This design was run with a modified .lib file in place of the original IHP SG13G2 PDK's. Gate delays, capacitances and power were changed (see the excerpt below), so these are not the results of the original IHP SG13G2. The PDK's .lef, .gds and wire RC files are unchanged.

[config.mk]
export PLATFORM = ihp-sg13g2
export DESIGN_NAME = seg7_tick_counter
export DESIGN_NICKNAME = d
export VERILOG_FILES = /design/src/rtl/seg7_pkg.sv /design/src/rtl/seg7_decode.sv /design/src/rtl/seg7_tick_counter.sv
export SDC_FILE = /design/constraint.sdc
export NUM_CORES = 1
export LEC_CHECK = 0
export BUFFER_PORTS_ARGS = -buffer_cell sg13g2_buf_2
export CAP_MARGIN = 25
export CORE_MARGIN = 20
export CORE_UTILIZATION = 50
export DETAILED_ROUTE_END_ITERATION = 10
export GPL_ROUTABILITY_DRIVEN = 0
export LIB_FILES = /design/modified/sg13g2_stdcell_typ_1p20V_25C.lib
export PLACE_DENSITY_LB_ADDON = 0.08
export SLEW_MARGIN = 25
export SYNTH_ARGS = -nofsm -noshare
export SYNTH_HDL_FRONTEND = slang
export SYNTH_HIERARCHICAL = 1
export SYNTH_SLANG_ARGS = --single-unit
[constraint.sdc]
create_clock -name clk -period 1 [get_ports clk]
set_input_delay 0.05 -clock clk [delete_from_list [all_inputs] [get_ports clk]]
set_output_delay 0.05 -clock clk [all_outputs]
set_load 0.05 [all_outputs]
[src/rtl/seg7_pkg.sv]
// seg7_pkg: shared types and segment patterns for the seven-segment tick counter.
// Rev 1.0
`default_nettype none

package seg7_pkg;

  localparam int SEG_A = 0;
  localparam int SEG_B = 1;
  localparam int SEG_C = 2;
  localparam int SEG_D = 3;
  localparam int SEG_E = 4;
  localparam int SEG_F = 5;
  localparam int SEG_G = 6;
  localparam int SEG_COUNT = SEG_G + 1;

  typedef logic [SEG_COUNT-1:0] seg_t;
  typedef logic [3:0]           digit_t;
  typedef logic [2:0]           phase_t;

  localparam phase_t PHASE_LAST = 3'd5;

  function automatic seg_t seg_bit(input int idx);
    seg_bit = seg_t'(1) << idx;
  endfunction

  // Entry 0 sits in the least significant slice: index with the digit value.
  localparam logic [15:0][SEG_COUNT-1:0] DIGIT_PAT = {
    7'h71, 7'h79, 7'h5E, 7'h39, 7'h7C, 7'h77, 7'h6F, 7'h7F,
    7'h07, 7'h7D, 7'h6D, 7'h66, 7'h4F, 7'h5B, 7'h06, 7'h3F
  };

  localparam logic [5:0][SEG_COUNT-1:0] SPIN_PAT = {
    seg_bit(SEG_F), seg_bit(SEG_E), seg_bit(SEG_D),
    seg_bit(SEG_C), seg_bit(SEG_B), seg_bit(SEG_A)
  };

endpackage

`default_nettype wire

[src/rtl/seg7_decode.sv]
// seg7_decode: combinational pattern select, digit glyph or single spinner segment.
// Rev 1.0
`default_nettype none

module seg7_decode
  import seg7_pkg::*;
(
  input  logic   mode,
  input  digit_t digit,
  input  phase_t phase,
  output seg_t   pattern
);

  seg_t spin;

  always_comb begin
    spin = '0;
    case (phase)
      3'd0:    spin = SPIN_PAT[0];
      3'd1:    spin = SPIN_PAT[1];
      3'd2:    spin = SPIN_PAT[2];
      3'd3:    spin = SPIN_PAT[3];
      3'd4:    spin = SPIN_PAT[4];
      3'd5:    spin = SPIN_PAT[5];
      default: spin = '0;
    endcase
  end

  always_comb begin
    pattern = spin;
    if (mode) begin
      pattern = DIGIT_PAT[digit];
    end
  end

endmodule

`default_nettype wire

[src/rtl/seg7_tick_counter.sv]
// seg7_tick_counter: prescaled modulo-N digit counter and 6-phase spinner on a 7-seg display.
// Rev 1.0 -- SEG7_COMMON_ANODE_EN inverts seg/dp for common-anode displays.
`default_nettype none

module seg7_tick_counter
  import seg7_pkg::*;
#(
  parameter int PRESCALE_W = 16,
  parameter int TICK_DIV   = 1024,
  parameter int COUNT_MOD  = 10
) (
  input  logic       clk,
  input  logic       rst_n,
  input  logic       en,
  input  logic       mode,
  input  logic       up_down,
  input  logic       clear,
  output logic [6:0] seg,
  output logic       dp,
  output logic [3:0] digit,
  output logic       wrap
);

`ifdef SEG7_COMMON_ANODE_EN
  localparam logic INVERT = 1'b1;
`else
  localparam logic INVERT = 1'b0;
`endif

  localparam seg_t                  SEG_MASK = {SEG_COUNT{INVERT}};
  localparam logic [PRESCALE_W-1:0] PRE_LAST = PRESCALE_W'(TICK_DIV - 1);
  localparam logic [PRESCALE_W-1:0] PRE_ONE  = PRESCALE_W'(1);
  localparam digit_t                DIG_LAST = digit_t'(COUNT_MOD - 1);

  logic [PRESCALE_W-1:0] presc;
  phase_t                phase;
  logic                  dp_state;
  logic                  tick;
  digit_t                digit_nxt;
  phase_t                phase_nxt;
  logic                  roll;
  seg_t                  pattern;

  assign tick = en && (presc == PRE_LAST);

  // Next digit/phase for a tick in the selected direction; roll flags the wrap.
  always_comb begin
    digit_nxt = digit;
    phase_nxt = phase;
    roll      = 1'b0;
    if (up_down) begin
      roll      = (digit == DIG_LAST);
      digit_nxt = roll ? 4'd0 : digit + 4'd1;
      phase_nxt = (phase == PHASE_LAST) ? 3'd0 : phase + 3'd1;
    end else begin
      roll      = (digit == 4'd0);
      digit_nxt = roll ? DIG_LAST : digit - 4'd1;
      phase_nxt = (phase == 3'd0) ? PHASE_LAST : phase - 3'd1;
    end
  end

  always_ff @(posedge clk or negedge rst_n) begin
    if (!rst_n) begin
      presc <= '0;
    end else if (clear) begin
      presc <= '0;
    end else if (en) begin
      presc <= tick ? '0 : presc + PRE_ONE;
    end
  end

  // clear outranks a coincident tick, so it never produces a wrap pulse.
  always_ff @(posedge clk or negedge rst_n) begin
    if (!rst_n) begin
      digit    <= '0;
      phase    <= '0;
      dp_state <= 1'b0;
      wrap     <= 1'b0;
    end else if (clear) begin
      digit    <= '0;
      phase    <= '0;
      dp_state <= 1'b0;
      wrap     <= 1'b0;
    end else begin
      wrap <= 1'b0;
      if (tick) begin
        digit    <= digit_nxt;
        phase    <= phase_nxt;
        dp_state <= ~dp_state;
        wrap     <= roll;
      end
    end
  end

  seg7_decode u_decode (
    .mode    (mode),
    .digit   (digit),
    .phase   (phase),
    .pattern (pattern)
  );

  // seg follows the registered state one clock later and keeps tracking mode while en=0.
  always_ff @(posedge clk or negedge rst_n) begin
    if (!rst_n) begin
      seg <= SEG_MASK;
    end else begin
      seg <= pattern ^ SEG_MASK;
    end
  end

  assign dp = dp_state ^ INVERT;

endmodule

`default_nettype wire

[ihp-sg13g2_excerpts/config.mk]
# Excerpt of ihp-sg13g2/config.mk
# The design's config.mk overrides what is set with ?=.
export DONT_USE_CELLS += \
sg13g2_lgcp_1 \
sg13g2_sighold \
sg13g2_slgcp_1 \
sg13g2_dfrbp_2
export CORE_MARGIN ?= 17.5
export PLACE_DENSITY ?= 0.65
export MIN_ROUTING_LAYER    ?= Metal2
export MAX_ROUTING_LAYER    ?= Metal5
[ihp-sg13g2_excerpts/tech.lef]
# Excerpt of ihp-sg13g2/lef/sg13g2_tech.lef
LAYER Metal1
  TYPE ROUTING ;
  DIRECTION HORIZONTAL ;
  PITCH 0.42 ;
  WIDTH 0.16 ;
END Metal1
LAYER Metal2
  TYPE ROUTING ;
  DIRECTION VERTICAL ;
  PITCH 0.48 ;
  WIDTH 0.20 ;
END Metal2
LAYER Metal3
  TYPE ROUTING ;
  DIRECTION HORIZONTAL ;
  PITCH 0.42 ;
  WIDTH 0.20 ;
END Metal3
LAYER Metal4
  TYPE ROUTING ;
  DIRECTION VERTICAL ;
  PITCH 0.48 ;
  WIDTH 0.20 ;
END Metal4
LAYER Metal5
  TYPE ROUTING ;
  DIRECTION HORIZONTAL ;
  PITCH 0.42 ;
  WIDTH 0.20 ;
END Metal5
# Excerpt of ihp-sg13g2/lef/sg13g2_stdcell.lef
SITE CoreSite
  CLASS CORE ;
  SIZE 0.48 BY 3.78 ;
END CoreSite
[ihp-sg13g2_excerpts/setRC.tcl]
# Excerpt of ihp-sg13g2/setRC.tcl
# Resistance in kohm and capacitance in pF, per um of wire. Final timing uses extracted values instead.
set_layer_rc -layer Metal2 -resistance 2.53519E-03 -capacitance 1.69121E-04
set_layer_rc -layer Metal3 -resistance 1.54329E-03 -capacitance 1.82832E-04
set_layer_rc -layer Metal4 -resistance 6.31424E-04 -capacitance 1.66454E-04
set_layer_rc -layer Metal5 -resistance 6.84051E-04 -capacitance 8.57431E-05
set_wire_rc -signal -resistance 2.07259E-03 -capacitance 1.73072E-04
set_wire_rc -clock -resistance 2.48603E-03 -capacitance 1.44812E-04
[ihp-sg13g2_excerpts/modified/cells.lib]
/* modified .lib: these are not the original PDK's values */
/* Excerpt of the modified library that the flow read. It holds, for a selection of cell families,
   the type with the most total area after synthesis of the first run. Some cells of the worst setup
   path after layout of the first run are included. Some of that path's arcs have their delay table,
   with only the index points near the path's slews and loads. The other tables are samples, cut to
   their first index points. Other cells, attributes and tables are omitted. */
/* /design/modified/sg13g2_stdcell_typ_1p20V_25C.lib (modified) */
library (sg13g2_stdcell_typ_1p20V_25C) {
  delay_model : table_lookup;
  capacitive_load_unit (1,pf);
  leakage_power_unit : "1pW";
  time_unit : "1ns";
  voltage_unit : "1V";
  nom_voltage : 1.2;
  power_lut_template (POWER_7x7ds1) {
    variable_1 : input_transition_time;
    variable_2 : total_output_net_capacitance;
  }
  lu_table_template (TIMING_DELAY_7x7ds1) {
    variable_1 : input_net_transition;
    variable_2 : total_output_net_capacitance;
  }
  power_lut_template (passive_POWER_7x1ds1) {
    variable_1 : input_transition_time;
  }
  cell (sg13g2_a21oi_1) {
    area : 9.072;
    cell_leakage_power : 119.056;
    pin (Y) {
      direction : "output";
      function : "!((A1*A2)+B1)";
      timing () {
        related_pin : "A2";
        timing_sense : negative_unate;
        timing_type : combinational;
        cell_rise (TIMING_DELAY_7x7ds1) {
          index_1 ("0.0186, 0.0966");
          index_2 ("0.001, 0.0234, 0.039");
          values ( \
            "0.0571433, 0.193909, 0.28787", \
            "0.0864495, 0.228422, 0.32253" \
          );
        }
      }
    }
    pin (A1) {
      direction : "input";
      capacitance : 0.00274267;
    }
    pin (A2) {
      direction : "input";
      capacitance : 0.00277504;
    }
    pin (B1) {
      direction : "input";
      capacitance : 0.00261924;
    }
  }
  cell (sg13g2_and3_1) {
    area : 12.7008;
    cell_leakage_power : 200.927;
    pin (X) {
      direction : "output";
      function : "(A*B*C)";
    }
    pin (A) {
      direction : "input";
      capacitance : 0.00243429;
    }
    pin (B) {
      direction : "input";
      capacitance : 0.00241383;
    }
    pin (C) {
      direction : "input";
      capacitance : 0.00242158;
    }
  }
  cell (sg13g2_and4_1) {
    area : 14.5152;
    pin (X) {
      direction : "output";
      function : "(A*B*C*D)";
      timing () {
        related_pin : "D";
        timing_sense : positive_unate;
        timing_type : combinational;
        cell_rise (TIMING_DELAY_7x7ds1) {
          index_1 ("0.0186, 0.0966");
          index_2 ("0.001, 0.0234, 0.039");
          values ( \
            "0.142462, 0.226965, 0.273403", \
            "0.170971, 0.255865, 0.302173" \
          );
        }
      }
    }
    pin (A) {
      direction : "input";
      capacitance : 0.00227498;
    }
    pin (B) {
      direction : "input";
      capacitance : 0.00239596;
    }
    pin (C) {
      direction : "input";
      capacitance : 0.00239154;
    }
    pin (D) {
      direction : "input";
      capacitance : 0.00239918;
    }
  }
  cell (sg13g2_buf_1) {
    area : 7.2576;
    cell_leakage_power : 88.2536;
    pin (X) {
      direction : "output";
      function : "A";
    }
    pin (A) {
      direction : "input";
      capacitance : 0.00205968;
    }
  }
  cell (sg13g2_buf_2) {
    area : 9.072;
    pin (X) {
      direction : "output";
      function : "A";
      timing () {
        related_pin : "A";
        timing_sense : positive_unate;
        timing_type : combinational;
        cell_rise (TIMING_DELAY_7x7ds1) {
          index_1 ("0.0966, 0.174, 0.3294");
          index_2 ("0.001, 0.0468");
          values ( \
            "0.0682611, 0.120248", \
            "0.0859451, 0.139013", \
            "0.111538, 0.167693" \
          );
        }
      }
    }
    pin (A) {
      direction : "input";
      capacitance : 0.00238353;
    }
  }
  cell (sg13g2_dfrbpq_1) {
    area : 48.9888;
    cell_leakage_power : 428.833;
    pin (Q) {
      direction : "output";
      function : "IQ";
      timing () {
        related_pin : "CLK";
        timing_sense : non_unate;
        timing_type : rising_edge;
        cell_rise (TIMING_DELAY_7x7ds1) {
          index_1 ("0.0186, 0.0966");
          index_2 ("0.001, 0.0234");
          values ( \
            "0.118797, 0.168383", \
            "0.147351, 0.197374" \
          );
        }
      }
    }
    pin (CLK) {
      direction : "input";
      capacitance : 0.00191108;
      internal_power () {
        rise_power (passive_POWER_7x1ds1) {
          index_1 ("0.0186, 0.0966");
          values ( \
            "0.0141399, 0.0136454" \
          );
        }
      }
    }
    pin (D) {
      direction : "input";
      capacitance : 0.000979538;
    }
    pin (RESET_B) {
      direction : "input";
      capacitance : 0.0035098;
    }
    ff (IQ,IQN) {
      clear : "RESET_B'";
      clocked_on : "CLK";
      next_state : "D";
    }
  }
  cell (sg13g2_inv_1) {
    area : 5.4432;
    cell_leakage_power : 98.285;
    pin (Y) {
      direction : "output";
      function : "!(A)";
      timing () {
        related_pin : "A";
        timing_sense : negative_unate;
        timing_type : combinational;
        cell_rise (TIMING_DELAY_7x7ds1) {
          index_1 ("0.0186, 0.0966");
          index_2 ("0.001, 0.0234, 0.039");
          values ( \
            "0.0263228, 0.108668, 0.164015", \
            "0.0509868, 0.163045, 0.220598" \
          );
        }
      }
    }
    pin (A) {
      direction : "input";
      capacitance : 0.00217926;
    }
  }
  cell (sg13g2_nand2_1) {
    area : 7.2576;
    cell_leakage_power : 65.8089;
    pin (Y) {
      direction : "output";
      function : "!(A*B)";
      internal_power () {
        related_pin : "B";
        rise_power (POWER_7x7ds1) {
          index_1 ("0.0186, 0.0966");
          index_2 ("0.001, 0.0234, 0.039");
          values ( \
            "0.00203324, 0.00218702, 0.0021613", \
            "0.00187423, 0.00204513, 0.00205055" \
          );
        }
      }
    }
    pin (A) {
      direction : "input";
      capacitance : 0.00245304;
    }
    pin (B) {
      direction : "input";
      capacitance : 0.0025314;
    }
  }
  cell (sg13g2_nand3_1) {
    area : 9.072;
    pin (Y) {
      direction : "output";
      function : "!(A*B*C)";
      timing () {
        related_pin : "A";
        timing_sense : negative_unate;
        timing_type : combinational;
        cell_fall (TIMING_DELAY_7x7ds1) {
          index_1 ("0.0186, 0.0966, 0.174");
          index_2 ("0.001, 0.0234, 0.039");
          values ( \
            "0.035583, 0.145997, 0.221378", \
            "0.0562307, 0.175836, 0.251646", \
            "0.0693629, 0.204386, 0.281697" \
          );
        }
      }
    }
    pin (A) {
      direction : "input";
      capacitance : 0.0024478;
    }
    pin (B) {
      direction : "input";
      capacitance : 0.00255807;
    }
    pin (C) {
      direction : "input";
      capacitance : 0.00253229;
    }
  }
  cell (sg13g2_nor2_1) {
    area : 7.2576;
    cell_leakage_power : 87.8989;
    pin (Y) {
      direction : "output";
      function : "!(A+B)";
      internal_power () {
        related_pin : "B";
        rise_power (POWER_7x7ds1) {
          index_1 ("0.0186, 0.0966");
          index_2 ("0.001, 0.0234");
          values ( \
            "0.00315613, 0.00374646", \
            "0.00303827, 0.00338857" \
          );
        }
      }
    }
    pin (A) {
      direction : "input";
      capacitance : 0.0022501;
    }
    pin (B) {
      direction : "input";
      capacitance : 0.0021601;
    }
  }
  cell (sg13g2_nor4_2) {
    area : 21.7728;
    pin (Y) {
      direction : "output";
      function : "!(A+B+C+D)";
      timing () {
        related_pin : "C";
        timing_sense : negative_unate;
        timing_type : combinational;
        cell_rise (TIMING_DELAY_7x7ds1) {
          index_1 ("0.0966, 0.174");
          index_2 ("0.001, 0.0468");
          values ( \
            "0.135895, 0.463302", \
            "0.154674, 0.491962" \
          );
        }
      }
    }
    pin (A) {
      direction : "input";
      capacitance : 0.00426157;
    }
    pin (B) {
      direction : "input";
      capacitance : 0.0042307;
    }
    pin (C) {
      direction : "input";
      capacitance : 0.00419732;
    }
    pin (D) {
      direction : "input";
      capacitance : 0.00409514;
    }
  }
  cell (sg13g2_o21ai_1) {
    area : 9.072;
    cell_leakage_power : 101.312;
    pin (Y) {
      direction : "output";
      function : "!((A1+A2)*B1)";
      timing () {
        related_pin : "A1";
        timing_sense : negative_unate;
        timing_type : combinational;
        cell_rise (TIMING_DELAY_7x7ds1) {
          index_1 ("0.0186, 0.0966");
          index_2 ("0.001, 0.0234, 0.039");
          values ( \
            "0.090236, 0.301896, 0.446828", \
            "0.12872, 0.345643, 0.490957" \
          );
        }
      }
    }
    pin (A1) {
      direction : "input";
      capacitance : 0.00323669;
    }
    pin (A2) {
      direction : "input";
      capacitance : 0.00320698;
    }
    pin (B1) {
      direction : "input";
      capacitance : 0.00308124;
    }
  }
  cell (sg13g2_or2_1) {
    area : 9.072;
    cell_leakage_power : 165.449;
    pin (X) {
      direction : "output";
      function : "(A+B)";
      timing () {
        related_pin : "A";
        timing_sense : positive_unate;
        timing_type : combinational;
        cell_rise (TIMING_DELAY_7x7ds1) {
          index_1 ("0.0186, 0.0966, 0.174");
          index_2 ("0.001, 0.0234, 0.039");
          values ( \
            "0.0755314, 0.163937, 0.222137", \
            "0.125331, 0.214438, 0.272709", \
            "0.157446, 0.247718, 0.305934" \
          );
        }
      }
    }
    pin (A) {
      direction : "input";
      capacitance : 0.0025675;
    }
    pin (B) {
      direction : "input";
      capacitance : 0.002389;
    }
  }
  cell (sg13g2_xor2_1) {
    area : 14.5152;
    cell_leakage_power : 304.948;
    pin (X) {
      direction : "output";
      function : "(A^B)";
      timing () {
        related_pin : "A";
        timing_sense : non_unate;
        timing_type : combinational;
        cell_rise (TIMING_DELAY_7x7ds1) {
          index_1 ("0.0186, 0.0966");
          index_2 ("0.001, 0.0234, 0.039");
          values ( \
            "0.0487427, 0.158254, 0.233257", \
            "0.0724919, 0.185727, 0.260974" \
          );
        }
      }
    }
    pin (A) {
      direction : "input";
      capacitance : 0.00586018;
    }
    pin (B) {
      direction : "input";
      capacitance : 0.00523832;
    }
  }
}
(results with the modified .lib)
After elaboration in Yosys (flattened, before gate mapping)
Memories as Yosys holds them, arrays and structs flattened.
Index checks and enable logic that the tools add are counted.
{ "word_totals": {"regBits": 32, "rom_bits": 112, "input_bits": 6, "output_inout_bits": 13, "n_memories": 1} }
{ "classes": {"n_addsub": 5, "magnitude_cmp": 1, "eq_ne": 7, "muxes": 21, "n_bitwise": 1, "reduce_logical": 5} }
{ "memory_table": {"columns": ["name", "words", "word_bits", "read_ports", "rd_ports_with_merged_regs", "write_ports", "line", "source"], "rows": [
  ["(name not given)", 16, 7, 1, 0, 0, "seg7_decode.sv:32", "pattern = DIGIT_PAT[digit];"]
]} }
{ "ops": {"columns": ["operator", "count"], "rows": [
  ["2-to-1 mux 16 bit", 3],
  ["case mux 6 bit (6 select lines)", 1],
  ["2-to-1 mux 4 bit", 5],
  ["adder 16 x 1 -> 16 bit (second input constant)", 1],
  ["== test 16 x 10 -> 1 bit (second input constant)", 1],
  ["2-to-1 mux 3 bit", 5],
  ["2-to-1 mux 7 bit", 2],
  ["== test 3 x 2 -> 1 bit (second input constant)", 2],
  ["== test 3 bit (second input constant)", 2],
  ["< comparator 4 x 5 -> 1 bit (second input constant)", 1],
  ["2-to-1 mux 1 bit", 5],
  ["adder 4 x 1 -> 4 bit (second input constant)", 1],
  ["== test 4 bit (second input constant)", 1],
  ["zero test 4 bit", 1],
  ["nonzero test 2 bit", 2],
  ["subtractor 4 x 1 -> 4 bit (second input constant)", 1],
  ["adder 3 x 1 -> 3 bit (second input constant)", 1],
  ["== test 3 x 1 -> 1 bit (second input constant)", 1],
  ["zero test 3 bit", 1],
  ["subtractor 3 x 1 -> 3 bit (second input constant)", 1],
  ["logical AND 1 bit", 1],
  ["inverter 1 bit", 1]
]} }

Logic depth before layout (Yosys ltp)
Gate-level depths: netlist of the first run.
{ "depth": {"ltp_word": 5, "ltp_mapped": 7, "ltp_nobuf": 5} }

By module
The synthesis of the first run kept the hierarchy.
{ "by_module_without_submodules": {"columns": ["mod", "instances", "cells_each", "area_per_inst_um2", "seq_area_each_um2"], "rows": [
  ["seg7_tick_counter", 1, 162, 2830.4, 1567.6],
  ["seg7_decode", 1, 53, 498.9, 0.0]
]} }

Worst setup path after synthesis of the first run
OpenSTA, ideal clock, no wires.
{ "synth_path": {"path_type": "reg2reg", "startpoint": "register presc[0]", "endpoint": "register digit[1]", "arrival_time_ps": 957, "slack_ps": -50, "stages_incl_launch_ff": 7, "cell_sequence": "dfrbpq_1 nand4_1 buf_4 nor4_2 nand2_2 or2_1 a21oi_2"} }
{ "synth_between": {"elab_chain_len": 3} }
{ "synth_rtl": {"columns": ["element", "line", "source"], "rows": [
  ["start, declared", "seg7_tick_counter.sv:35", "logic [PRESCALE_W-1:0] presc;"],
  ["start signal, assigned", "seg7_tick_counter.sv:68", "presc <= tick ? '0 : presc + PRE_ONE;"],
  ["== test 16 x 10 -> 1 bit", "seg7_tick_counter.sv:44", "assign tick = en && (presc == PRE_LAST);"],
  ["logical AND 1 bit", "seg7_tick_counter.sv:44", null],
  ["nonzero test 2 bit (no source line)", null, null],
  ["end signal, assigned", "seg7_tick_counter.sv:87", "digit <= digit_nxt;"],
  ["end, declared", "seg7_tick_counter.sv:20", "output logic [3:0] digit,"]
]} }
No other way between the ends.
A chain may end at the register's enable or synchronous reset.

Final worst setup path of the first run
{ "layout_path": {"startpoint": "register presc[7]", "endpoint": "register phase[2]"} }
{ "layout_between": {"elab_chain_len": 3} }
{ "layout_rtl": {"columns": ["element", "line", "source"], "rows": [
  ["== test 16 x 10 -> 1 bit", "seg7_tick_counter.sv:44", null],
  ["logical AND 1 bit", "seg7_tick_counter.sv:44", null],
  ["nonzero test 2 bit (no source line)", null, null],
  ["end signal, assigned", "seg7_tick_counter.sv:88", "phase <= phase_nxt;"],
  ["end, declared", "seg7_tick_counter.sv:36", "phase_t phase;"]
]} }
No other way between the ends.

Cells and area after synthesis of the first run, for the excerpt's cell types
{ "synth_cell_usage": {"columns": ["cell_type", "count", "total_area_um2"], "rows": [
  ["dfrbpq_1", 32, 1567.6],
  ["nand2_1", 25, 181.4],
  ["nor2_1", 25, 181.4],
  ["xor2_1", 12, 174.2],
  ["o21ai_1", 19, 172.4],
  ["a21oi_1", 13, 117.9],
  ["nand3_1", 12, 108.9],
  ["buf_1", 7, 50.8],
  ["nor4_2", 2, 43.5],
  ["and3_1", 3, 38.1],
  ["inv_1", 6, 32.7],
  ["or2_1", 3, 27.2],
  ["and4_1", 1, 14.5],
  ["buf_2", 1, 9.1],
  ["types not in the excerpt (16)", 54, 609.5],
  ["total", 215, 3329.3]
]} }

Slew, load and delay along the final worst setup path of the first run
Extracted parasitics: loads include the wires, and delays are computed at the effective capacitance, not at the whole load.
{ "layout_launch": {"path_type": "reg2reg", "launch_clock_arrival_ns": 0.1526} }
{ "layout_path_arcs": {"columns": ["cell_type", "arc", "edge_in_out", "wire_delay_in_ns", "input_slew_ns", "output_load_pF", "cell_delay_ns"], "rows": [
  ["dfrbpq_1", "CLK to Q", "rise to rise", 0.0000, 0.0272, 0.0209, 0.1660],
  ["nand3_1", "A to Y", "rise to fall", 0.0002, 0.0701, 0.0153, 0.1237],
  ["nor4_2", "C to Y", "fall to rise", 0.0002, 0.1209, 0.0028, 0.1551],
  ["buf_2", "A to X", "rise to rise", 0.0000, 0.1186, 0.0136, 0.0876],
  ["and4_1", "D to X", "rise to rise", 0.0001, 0.0304, 0.0066, 0.1681],
  ["a22oi_1", "B2 to Y", "rise to fall", 0.0001, 0.0533, 0.0040, 0.0619],
  ["a21oi_1", "A2 to Y", "fall to rise", 0.0000, 0.0652, 0.0027, 0.0853]
]} }
{ "layout_path_end": {"arrival_time_ns": 1.0009, "required_time_ns": 1.0556, "slack_ns": 0.0547} }

(results with the modified .lib)
==> summary.md, run 1 <==
| Metric | Value |
|---|---|
| Non-Filler Instances | `271` |
| Via count | `1625` |
| Final WL | `5780 um` |
| WL Metal3 | `2480 um` |
| H-tree depth | `3` |
| Period utilisation layout | `94.5%` |
| Fmax | `1060 MHz` |
| Worst Tran Pin Value | `214 ps` |
| Core Area | `0.00613 mm2` |
| Worst EP arrival | `1000 ps` |
| Largest net degree at the start of global routing | `9` |
| First-pass GRT wire length | `9560 um` |
| Metal2 WL | `3100 um` |
| Layout cell share with drive strength beyond 1 | `15.9%` |
| Power per cell area | `781 mW/mm2` |
| Final Power | `3010 uW` |
| Die height | `122 um` |
| FF+latch count, synth | `32` |
| Critical path buffer and inverter count | `1` |
| Number of I/O port buffers | `18` |
| Clock latency on the worst-skew pair | `150 ps` |
| Top sig layer | `Metal4` |
| Crit end category | `flop` |
| Syn_area_per_cell | `15.5 um2` |
| Post-route antenna net violation count | `0` |
| Metal4 WL | `194 um` |
| Yosys warns | `4` |
| 1st-iter DRT viols | `75` |
| DRC Markers | `0` |
| Max Cap Viol | `0` |
| TritonRoute pass-1 iters | `4` |
| CP max stage delay | `170 ps` |
| Avg Vias per Cell | `6.00` |
| Cell count of the worst reg-to-reg path | `6` |
| Slowest-stage cell, CP | `dfrbpq_1` |
| FP Rows | `20` |
| Mapped cell area | `0.00333 mm2` |
| IO Pins | `19` |
| Crit path max-delay family | `simple AND/OR/NAND/NOR gates` |
| Synth unique cells | `30` |
| Post-Route Setup TNS | `0 ps` |
| Slew HR | `91.5%` |
| WHS | `12.7 ps` |
| Max-slew violations | `0` |
| Setup violators final | `0` |
| Post-Syn Instances | `215` |
| Root Driver | `buf_4` |
| Total die area | `0.0148 mm2` |
| Initial antenna violation count | `0` |
| Minimum clock period | `945 ps` |
| Fillers | `328` |
| Post-synthesis net count | `221` |
| Cell depth of the worst setup path | `6` |
| Static Leakage | `0.152 uW` |
| # diodes | `0` |
| Status | `finished clean` |
| Clock buffer depth | `2` |
| RSZ-0062 raised after global routing | `no` |
| Tot GR Track Use | `5.94%` |
| Grt ovf | `0` |
| Vias in the first global route | `1557` |
| Sequential area share after synthesis | `47.1%` |
| Nets | `272` |
| Crit Path Class | `reg -> reg` |
| Synthesis-to-finish area growth | `15.8%` |
| Inserted Clock Buffers | `9` |
| Placed cell count | `253` |
| Maximum fanout along the worst path | `4` |
| Commonest non-fill, non-tap cell in the layout | `buf_1` |
| CTS tree | `built` |
| Crit path cell chain | `nand3_1, nor4_2, buf_2, and4_1, a22oi_1, a21oi_1` |
| Post-route cell area | `0.00386 mm2` |
| Worst-path clk slew | `30 ps` |
| Most frequent cells in the layout | `36 x buf_1, 31 x dfrbpq_1, 25 x nand2_1, 25 x nor2_1, 22 x buf_2` |
| Hold crit path type | `in -> reg` |
| Initial Util | `54.3%` |
| Worst hold stages | `2` |
| Routed length per instance | `21.3 um` |
| DP HPWL | `4240 um` |
| Tap Cells | `0` |
| Post-place instance area | `0.00361 mm2` |
| Max VDD drop | `0.00536 V` |
| Final Hold Viols | `0` |
| Crit start category | `flop` |
| CTS Sinks | `32` |
| Max-fanout violation count | `0` |
| CP required | `1060 ps` |
| Clock Skew | `2.84 ps` |
| Die W | `122 um` |
kinds of logic (layout without fill, tap and decap cells):
| family | Yosys count | after routing | share of synthesized area (%) |
|---|---|---|---|
| flops | 32 | 32 | 47.1 |
| xor+xnor | 21 | 21 | 9.16 |
| compound gates | 40 | 40 | 11.7 |
| simple gates | 105 | 105 | 27.7 |
| buf+inv | 17 | 73 | 4.36 |
stage by stage:
step	setup slack, ps	utilization, %
6_report	54.7	62.9
3_5_place_dp	-13.2	58.8
2_1_floorplan	7.20	-
3_3_place_gp	52.7	58.8
5_1_grt	0.249	62.9
4_1_cts	7.08	62.1
state kept, by name (all words and copies together), names as in the netlist:
| name | cells |
|---|---|
| presc | 16 |
| dp | 1 |
| wrap | 1 |
| digit | 4 |
| seg | 7 |
| phase | 3 |
metal layers:
layer   global-route usage (%)  vias up
Metal1                       -      857
Metal2                    15.9      725
Metal3                    8.77       43
Metal4                       0        0
Metal5                       0        -
repair_timing:
item	4_1_cts	5_1_grt
setup buffers	1	1
hold buffers	0	0
resized for setup	2	6
hold endpoints to repair	0	0
pin swaps	1	5
cloned	0	0
endpoints found under the setup margin	3	13
cells in the mapped netlist:
cell	count	area, um2
nor4_1	3	32.7
nand4_1	2	21.8
nor2_1	25	181
or2_1	3	27.2
a22oi_1	4	43.4
a221oi_1	1	14.5
o21ai_1	19	172
a21oi_1	13	118
and2_1	4	36.3
nor4_2	2	43.5
nand2_1	25	181
xnor2_1	9	131
inv_1	6	32.7
buf_8	1	23.6
dfrbpq_1	32	1570
buf_1	7	50.8
a21o_1	2	25.4
nor3_1	8	72.6
nor2b_1	3	27.2
nand3_1	12	109
nand2b_1	11	99.8
buf_2	1	9.07
nand2_2	1	10.9
buf_4	2	29.0
a21oi_2	1	14.5
xor2_1	12	174
nand2b_2	1	14.5
and4_1	1	14.5
nand3b_1	1	12.7
and3_1	3	38.1
final cells by class:
cell class / count / area (um2) / share of cell area, %
sequential: 32 / 1570 / 40.7
timing repair buffer: 51 / 410 / 10.6
multi-input combinational: 166 / 1660 / 43.1
clock buffer: 16 / 181 / 4.71
inverter: 6 / 32.7 / 0.847
final timing paths:
| path | startpoint | endpoint | slack, ps |
|---|---|---|---|
| min reg2reg | presc[4] | presc[4] | 250 |
| min in group asynchronous | rst_n | presc[12] | 70 |
| max reg2reg | presc[7] | phase[2] | 50 |
| max | presc[7] | phase[2] | 50 |
| min | clear | digit[1] | 10 |
| max in group asynchronous | rst_n | wrap | 660 |
power breakdown:
| group | internal, uW | switching (uW) | total, uW |
|---|---|---|---|
| registers | 2240 | 4.51 | 2240 |
| logic | 36.5 | 69.4 | 106 |
| clock network | 391 | 275 | 666 |
| total | 2660 | 349 | 3010 |
worst register-to-register path, delay by kind of cell (launching register included):
family	cells	stage delay, ps
DFF	1	170
and+or+nand+nor	3	450
AOI/OAI and AO/OA	2	150
buffers and inverters	1	90
Note: power is estimated with default switching activity, not from simulation.
==> run 2, diff against run 1 <==
ABC_AREA = 1   (was default)
(results with the modified .lib)
==> summary.md, run 2 <==
| Metric | Value |
|---|---|
| Status | `finished clean` |
| R2r endpoint | `presc[14]` |
| FP Rows | `21 (+5.0%)` |
| Die height | `123 um (+1.1%)` |
| Worst hold stages | `2 (unchanged)` |
| CTS Sinks | `32 (unchanged)` |
| Fillers | `384 (+17%)` |
| Main area contributors after synthesis | `dfrbpq_1 46%, nand2_1 13%, nand3_1 7.1%` |
| Commonest cells in the synthesized netlist | `61 x nand2_1, 32 x dfrbpq_1, 29 x inv_1, 27 x nand3_1, 19 x nor2_1` |
| IO Pins | `19 (unchanged)` |
| Power per cell area | `747 mW/mm2 (-4.3%)` |
| Critical path buffer and inverter count | `1 (unchanged)` |
| Worst slack, placed | `77.5 ps (+90.7 ps)` |
| Inserted Clock Buffers | `9 (unchanged)` |
| Clock Skew | `1.84 ps (-1.01 ps)` |
| Via count | `1628 (+0.18%)` |
| Initial antenna violation count | `0 (unchanged)` |
| Minimum clock period | `908 ps (-37.2 ps)` |
| CP max stage delay | `140 ps (-30 ps)` |
| Static Leakage | `0.173 uW (+14%)` |
| Worst R2R Setup Slack | `90 ps (+40 ps)` |
| Crit path cell chain | `nand2_1, nor2_1, nand3_1, inv_1, nand3_1, nor2_1, nand3_1, a21oi_1` |
| Clock latency on the worst-skew pair | `150 ps (about the same)` |
| Max Cap Viol | `0 (unchanged)` |
| Min-delay src | `clear` |
| Crit end category | `flop` |
| TritonRoute pass-1 iters | `4 (unchanged)` |
| Clock buffer depth | `2 (unchanged)` |
| Area share of the largest cell type after synthesis | `45.5% (-1.6 points)` |
| Core Area | `0.00655 mm2 (+6.9%)` |
| Crit start category | `flop` |
| RSZ-0062 raised after global routing | `yes` |
| CTS tree | `built` |
| Die W | `123 um (+1.1%)` |
| Tap Cells | `0 (unchanged)` |
| Post-Route Setup TNS | `0 ps (unchanged)` |
| 1st-iter DRT viols | `63 (-16%)` |
| DP HPWL | `4150 um (-2.2%)` |
| Synthesis-to-finish area growth | `12.1%` |
| Slowest-stage cell, CP | `dfrbpq_1` |
| Worst-path clk slew | `20 ps (about the same)` |
| Most numerous cell in the Yosys netlist | `nand2_1` |
| Most frequent CP cell | `nand3_1` |
| R2R Path Start | `presc[3]` |
| H-tree depth | `3 (unchanged)` |
| Final Hold Viols | `0 (unchanged)` |
| Commonest non-fill, non-tap cell in the layout | `nand2_1` |
| Cell count of the worst reg-to-reg path | `8 (+2)` |
| Synth unique cells | `25 (-17%)` |
| Hold Path Sink | `digit[1]` |
| Post-route cell area | `0.00386 mm2 (about the same)` |
| Crit Path Class | `reg -> reg` |
| Leading area contributor after synthesis | `dfrbpq_1` |
| Post-place instance area | `0.00371 mm2 (+2.9%)` |
| Root Driver | `buf_4` |
| First-pass GRT wire length | `9180 um (-4.0%)` |
| # hold bufs at CTS | `0 (unchanged)` |
| Initial Util | `52.5% (-1.7 points)` |
| Maximum fanout along the worst path | `3 (-1)` |
| Post-route antenna net violation count | `0 (unchanged)` |
| Crit path max-delay family | `simple AND/OR/NAND/NOR gates` |
| Largest net degree at the start of global routing | `9 (unchanged)` |
| Max reg flops | `16 (unchanged)` |
| Biggest regs | `presc: 16 flops, seg: 7 flops, digit: 4 flops` |
| Fmax | `1100 MHz (+4.1%)` |
| FF+latch count, synth | `32 (unchanged)` |
| Nets | `303 (+11%)` |
| Hold crit path type | `in -> reg` |
| Post-synthesis net count | `259 (+17%)` |
| Period utilisation layout | `90.8% (-3.7 points)` |
| DRC Markers | `0 (unchanged)` |
| Avg Vias per Cell | `5.52 (-8.0%)` |
| Worst EP arrival | `960 ps (-40 ps)` |
| Routed length per instance | `18.3 um (-14%)` |
| Slew HR | `92.7% (+1.2 points)` |
| Sequential area share after synthesis | `45.5% (-1.6 points)` |
| Tot GR Track Use | `5.30% (-0.64 points)` |
| Worst Tran Pin Value | `184 ps (-30.4 ps)` |
| # diodes | `0 (unchanged)` |
| Fin worst setup slack | `91.9 ps (+37.2 ps)` |
| Total die area | `0.0151 mm2 (+2.3%)` |
| Top FF cell, synth | `dfrbpq_1` |
| CP required | `1050 ps (about the same)` |
| Grt ovf | `0 (unchanged)` |
| Biggest register | `presc` |
| Final WL | `5410 um (-6.3%)` |
| Vias in the first global route | `1641 (+5.4%)` |
| Max-slew violations | `0 (unchanged)` |
| Most frequent cells in the layout | `61 x nand2_1, 32 x dfrbpq_1, 29 x inv_1` |
| Syn_area_per_cell | `13.6 um2 (-12%)` |
| Mapped cell area | `0.00344 mm2 (+3.4%)` |
| Max-fanout violation count | `0 (unchanged)` |
| Max VDD drop | `0.0158 V (+200%)` |
| Setup violators final | `0 (unchanged)` |
| Yosys warns | `4 (unchanged)` |
| Post-Syn Instances | `253 (+18%)` |
| Number of I/O port buffers | `18 (unchanged)` |
| Layout cell share with drive strength beyond 1 | `18.6% (+2.8 points)` |
run 2: layer usage:
metal	track usage [%]	wire length [um]	part of all wire, %	vias to the layer above
Metal1	-	-	-	923
Metal2	13.2	2910	54	691
Metal3	8.61	2470	46	14
Metal4	0	35	0.65	0
Metal5	0	0	0	-
run 2: final cells by class:
| type | instances | area, um2 | area share, % |
|---|---|---|---|
| multi-input cells | 180 | 1600 | 41.4 |
| flip-flops and latches | 32 | 1570 | 40.6 |
| repair buffers | 36 | 298 | 7.71 |
| inverters | 38 | 267 | 6.91 |
| clock buffers | 9 | 131 | 3.39 |
run 2: metrics by stage:
step	cells	power (uW)	utilization, %	hold slack [ps]
detailed placement	285	2350	56.6	202
global route	295	2950	58.9	43.2
CTS	294	2910	58.6	44.4
finish	295	2880	58.9	47.0
global placement	285	2350	56.6	200
floorplan	253	2300	-	121
run 2: worst max path at each step:
| stage | start | to | depth (start not counted) |
|---|---|---|---|
| 2_1_floorplan | digit[2] | digit[3] | 8 |
| 3_3_place_gp | presc[5] | dp | 8 |
| 3_5_place_dp | presc[5] | dp | 8 |
| 4_1_cts | presc[5] | dp | 8 |
| 5_1_grt | presc[3] | presc[14] | 8 |
| 6_report | presc[3] | presc[14] | 8 |
run 2: cell families (layout without fill, tap and decap cells):
kind of cell    Yosys count  in the layout  synth area share, %
simple gates            157            157                 39.0
buf+inv                  41             83                 8.43
flops                    32             32                 45.5
compound gates           18             18                 4.95
xor+xnor                  5              5                 2.11
run 2: where the power goes:
part	internal, uW	switching (uW)
Clock	315	236
Combinational	29.4	68.0
Sequential	2230	3.33
run 2: worst reg2reg max path, stage delays in order, from the launching register on:
cell and delay (ps):
dfrbpq_1 140, nand2_1 60, nor2_1 100, nand3_1 130
inv_1 60, nand3_1 80, nor2_1 90, nand3_1 80
a21oi_1 80
run 2: repair_timing:
action	4_1_cts	5_1_grt
resized for setup	0	2
setup buffers	0	1
endpoints found under the setup margin	0	3
==> run 3, diff against run 2 <==
SETUP_SLACK_MARGIN = 0.3   (was default)
SKIP_LAST_GASP = 1   (was default)
(results with the modified .lib)
==> summary.md, run 3 (synthesis results as in run 2) <==
| Metric | Value |
|---|---|
| Crit start category | `flop` |
| Setup violators final | `0 (unchanged)` |
| Initial Util | `52.5% (unchanged)` |
| Core Area | `0.00655 mm2 (unchanged)` |
| 1st-iter DRT viols | `82 (+30%)` |
| Fmax | `1110 MHz (+0.83%)` |
| Final WL | `5740 um (+6.0%)` |
| Slew HR | `94.0% (+1.3 points)` |
| Clock Skew | `5.08 ps (+3.25 ps)` |
| Status | `finished clean` |
| Register area | `0.00158 mm2 (+0.81%)` |
| Grt ovf | `0 (unchanged)` |
| Most frequent CP cell | `nor2_2` |
| Nets | `325 (+7.3%)` |
| Post-Route Setup TNS | `0 ps (unchanged)` |
| CTS Sinks | `32 (unchanged)` |
| CP required | `1050 ps (about the same)` |
| Period utilisation layout | `90.1% (-0.75 points)` |
| Inserted Clock Buffers | `9 (unchanged)` |
| RSZ-0062 raised after global routing | `yes` |
| Hold crit path type | `in -> reg` |
| Worst EP arrival | `950 ps (about the same)` |
| Worst-path clk slew | `30 ps (about the same)` |
| Clock buffer depth | `2 (unchanged)` |
| # diodes | `0 (unchanged)` |
| Biggest register | `presc` |
| Minimum clock period | `901 ps (-7.49 ps)` |
| Area occupied by multi-input gates | `0.00166 mm2 (+3.9%)` |
| Maximum fanout along the worst path | `3 (unchanged)` |
| Post-route antenna net violation count | `0 (unchanged)` |
| Max Cap Viol | `0 (unchanged)` |
| FP Rows | `21 (unchanged)` |
| DP HPWL | `4150 um (about the same)` |
| Clock latency on the worst-skew pair | `150 ps (about the same)` |
| Largest net degree at the start of global routing | `9 (unchanged)` |
| DRC Markers | `0 (unchanged)` |
| Via count | `1717 (+5.5%)` |
| Vias in the first global route | `1740 (+6.0%)` |
| Power per cell area | `716 mW/mm2 (-4.2%)` |
| Die W | `123 um (unchanged)` |
| Avg Vias per Cell | `5.30 (-4.0%)` |
| Biggest regs | `presc: 16 flops, seg: 7 flops, digit: 4 flops` |
| Crit Path Class | `reg -> reg` |
| Synthesis-to-finish area growth | `21.3%` |
| Root Driver | `buf_4` |
| Static Leakage | `0.160 uW (-7.9%)` |
| WHS | `46.0 ps (-0.909 ps)` |
| Total die area | `0.0151 mm2 (unchanged)` |
| Die height | `123 um (unchanged)` |
| Final Hold Viols | `0 (unchanged)` |
| Layout cell share with drive strength beyond 1 | `27.2% (+8.5 points)` |
| Max reg flops | `16 (unchanged)` |
| Crit path cell chain | `nand3_1, nor2_2, inv_2, nor2_2, nand2_2, nor2_2, nand4_1, nor3_2` |
| Max-slew violations | `0 (unchanged)` |
| CP max stage delay | `130 ps (about the same)` |
| Routed length per instance | `17.7 um (-3.4%)` |
| Crit end category | `flop` |
| CTS tree | `built` |
| IO Pins | `19 (unchanged)` |
| Max-fanout violation count | `0 (unchanged)` |
| TritonRoute pass-1 iters | `4 (unchanged)` |
| Max VDD drop | `0.0112 V (-29%)` |
| Most frequent cells in the layout | `57 x nand2_1, 39 x buf_1, 27 x nand3_1` |
| Number of I/O port buffers | `18 (unchanged)` |
| Commonest non-fill, non-tap cell in the layout | `nand2_1` |
| Tap Cells | `0 (unchanged)` |
| Worst Tran Pin Value | `151 ps (-33.0 ps)` |
| H-tree depth | `3 (unchanged)` |
| Initial antenna violation count | `0 (unchanged)` |
| Fillers | `356 (-7.3%)` |
| Slowest-stage cell, CP | `dfrbpq_1` |
| Tot GR Track Use | `5.54% (+0.24 points)` |
| First-pass GRT wire length | `9710 um (+5.8%)` |
## run 3: cell count changes in the layout (fill, tap and decap cells not counted), moves of 5 or more
cell,change
buf_2,+5
inv_1,-5
dfrbpq_2,+7
inv_2,+5
nor2_1,-6
nor2_2,+6
dfrbpq_1,-7
buf_1,+23
## run 3: worst max-delay path: cells and delay by family, from the launching register on
family / cells / cell delay [ps]
AND/OR/NAND/NOR: 7 / 620
buffers and inverters: 1 / 40
flip-flops: 1 / 130
## run 3: path summary, 6_finish.rpt
check	from	end	slack, ps	cells after the start
max	presc[1]	wrap	100	8
max in group asynchronous	rst_n	digit[0]	680	3
min reg2reg	digit[3]	digit[3]	240	2
min	mode	seg[5]	50	3
min in group asynchronous	rst_n	presc[14]	150	2
max reg2reg	presc[1]	wrap	100	8
## run 3: metrics by stage
stage | setup slack, ps | utilization (%) | instance area, um2 | power, uW | instances
final | 99.4 | 63.8 | 4180 | 2990 | 324
after detailed placement | 59.4 | 56.9 | 3730 | 2350 | 285
after global placement | 34.3 | 56.9 | 3730 | 2350 | 285
after global routing | 0.538 | 63.8 | 4180 | 3080 | 324
after CTS | 98.7 | 62.0 | 4060 | 3010 | 315
after floorplan | 199 | - | 3460 | 2300 | 253
## run 3: layout make-up
class	count	area share (%)
flip-flops and latches	32	37.8
multi-input cells	180	39.7
clock buffers	16	4.34
inverters	38	6.60
repair buffers	58	11.6
## run 3: timing repair
action / in CTS / in global routing
endpoints found under the setup margin: 20 / 22
resized for setup: 14 / 15
pin swaps: 10 / 11
cloned: 0 / 0
setup buffers: 14 / 9
hold buffers: 0 / 0
## run 3: report_power, final
part,switching [uW],total (uW),internal [uW]
Clock,261,652,391
Sequential,3.16,2240,2230
Combinational,69.3,100,31.0
## run 3: metal layers
metal   track usage, %  wire [um]  up-vias
Metal1               -          -      972
Metal2            14.0       3110      727
Metal3            8.84       2540       18
Metal4               0         89        0
Metal5               0          0        -
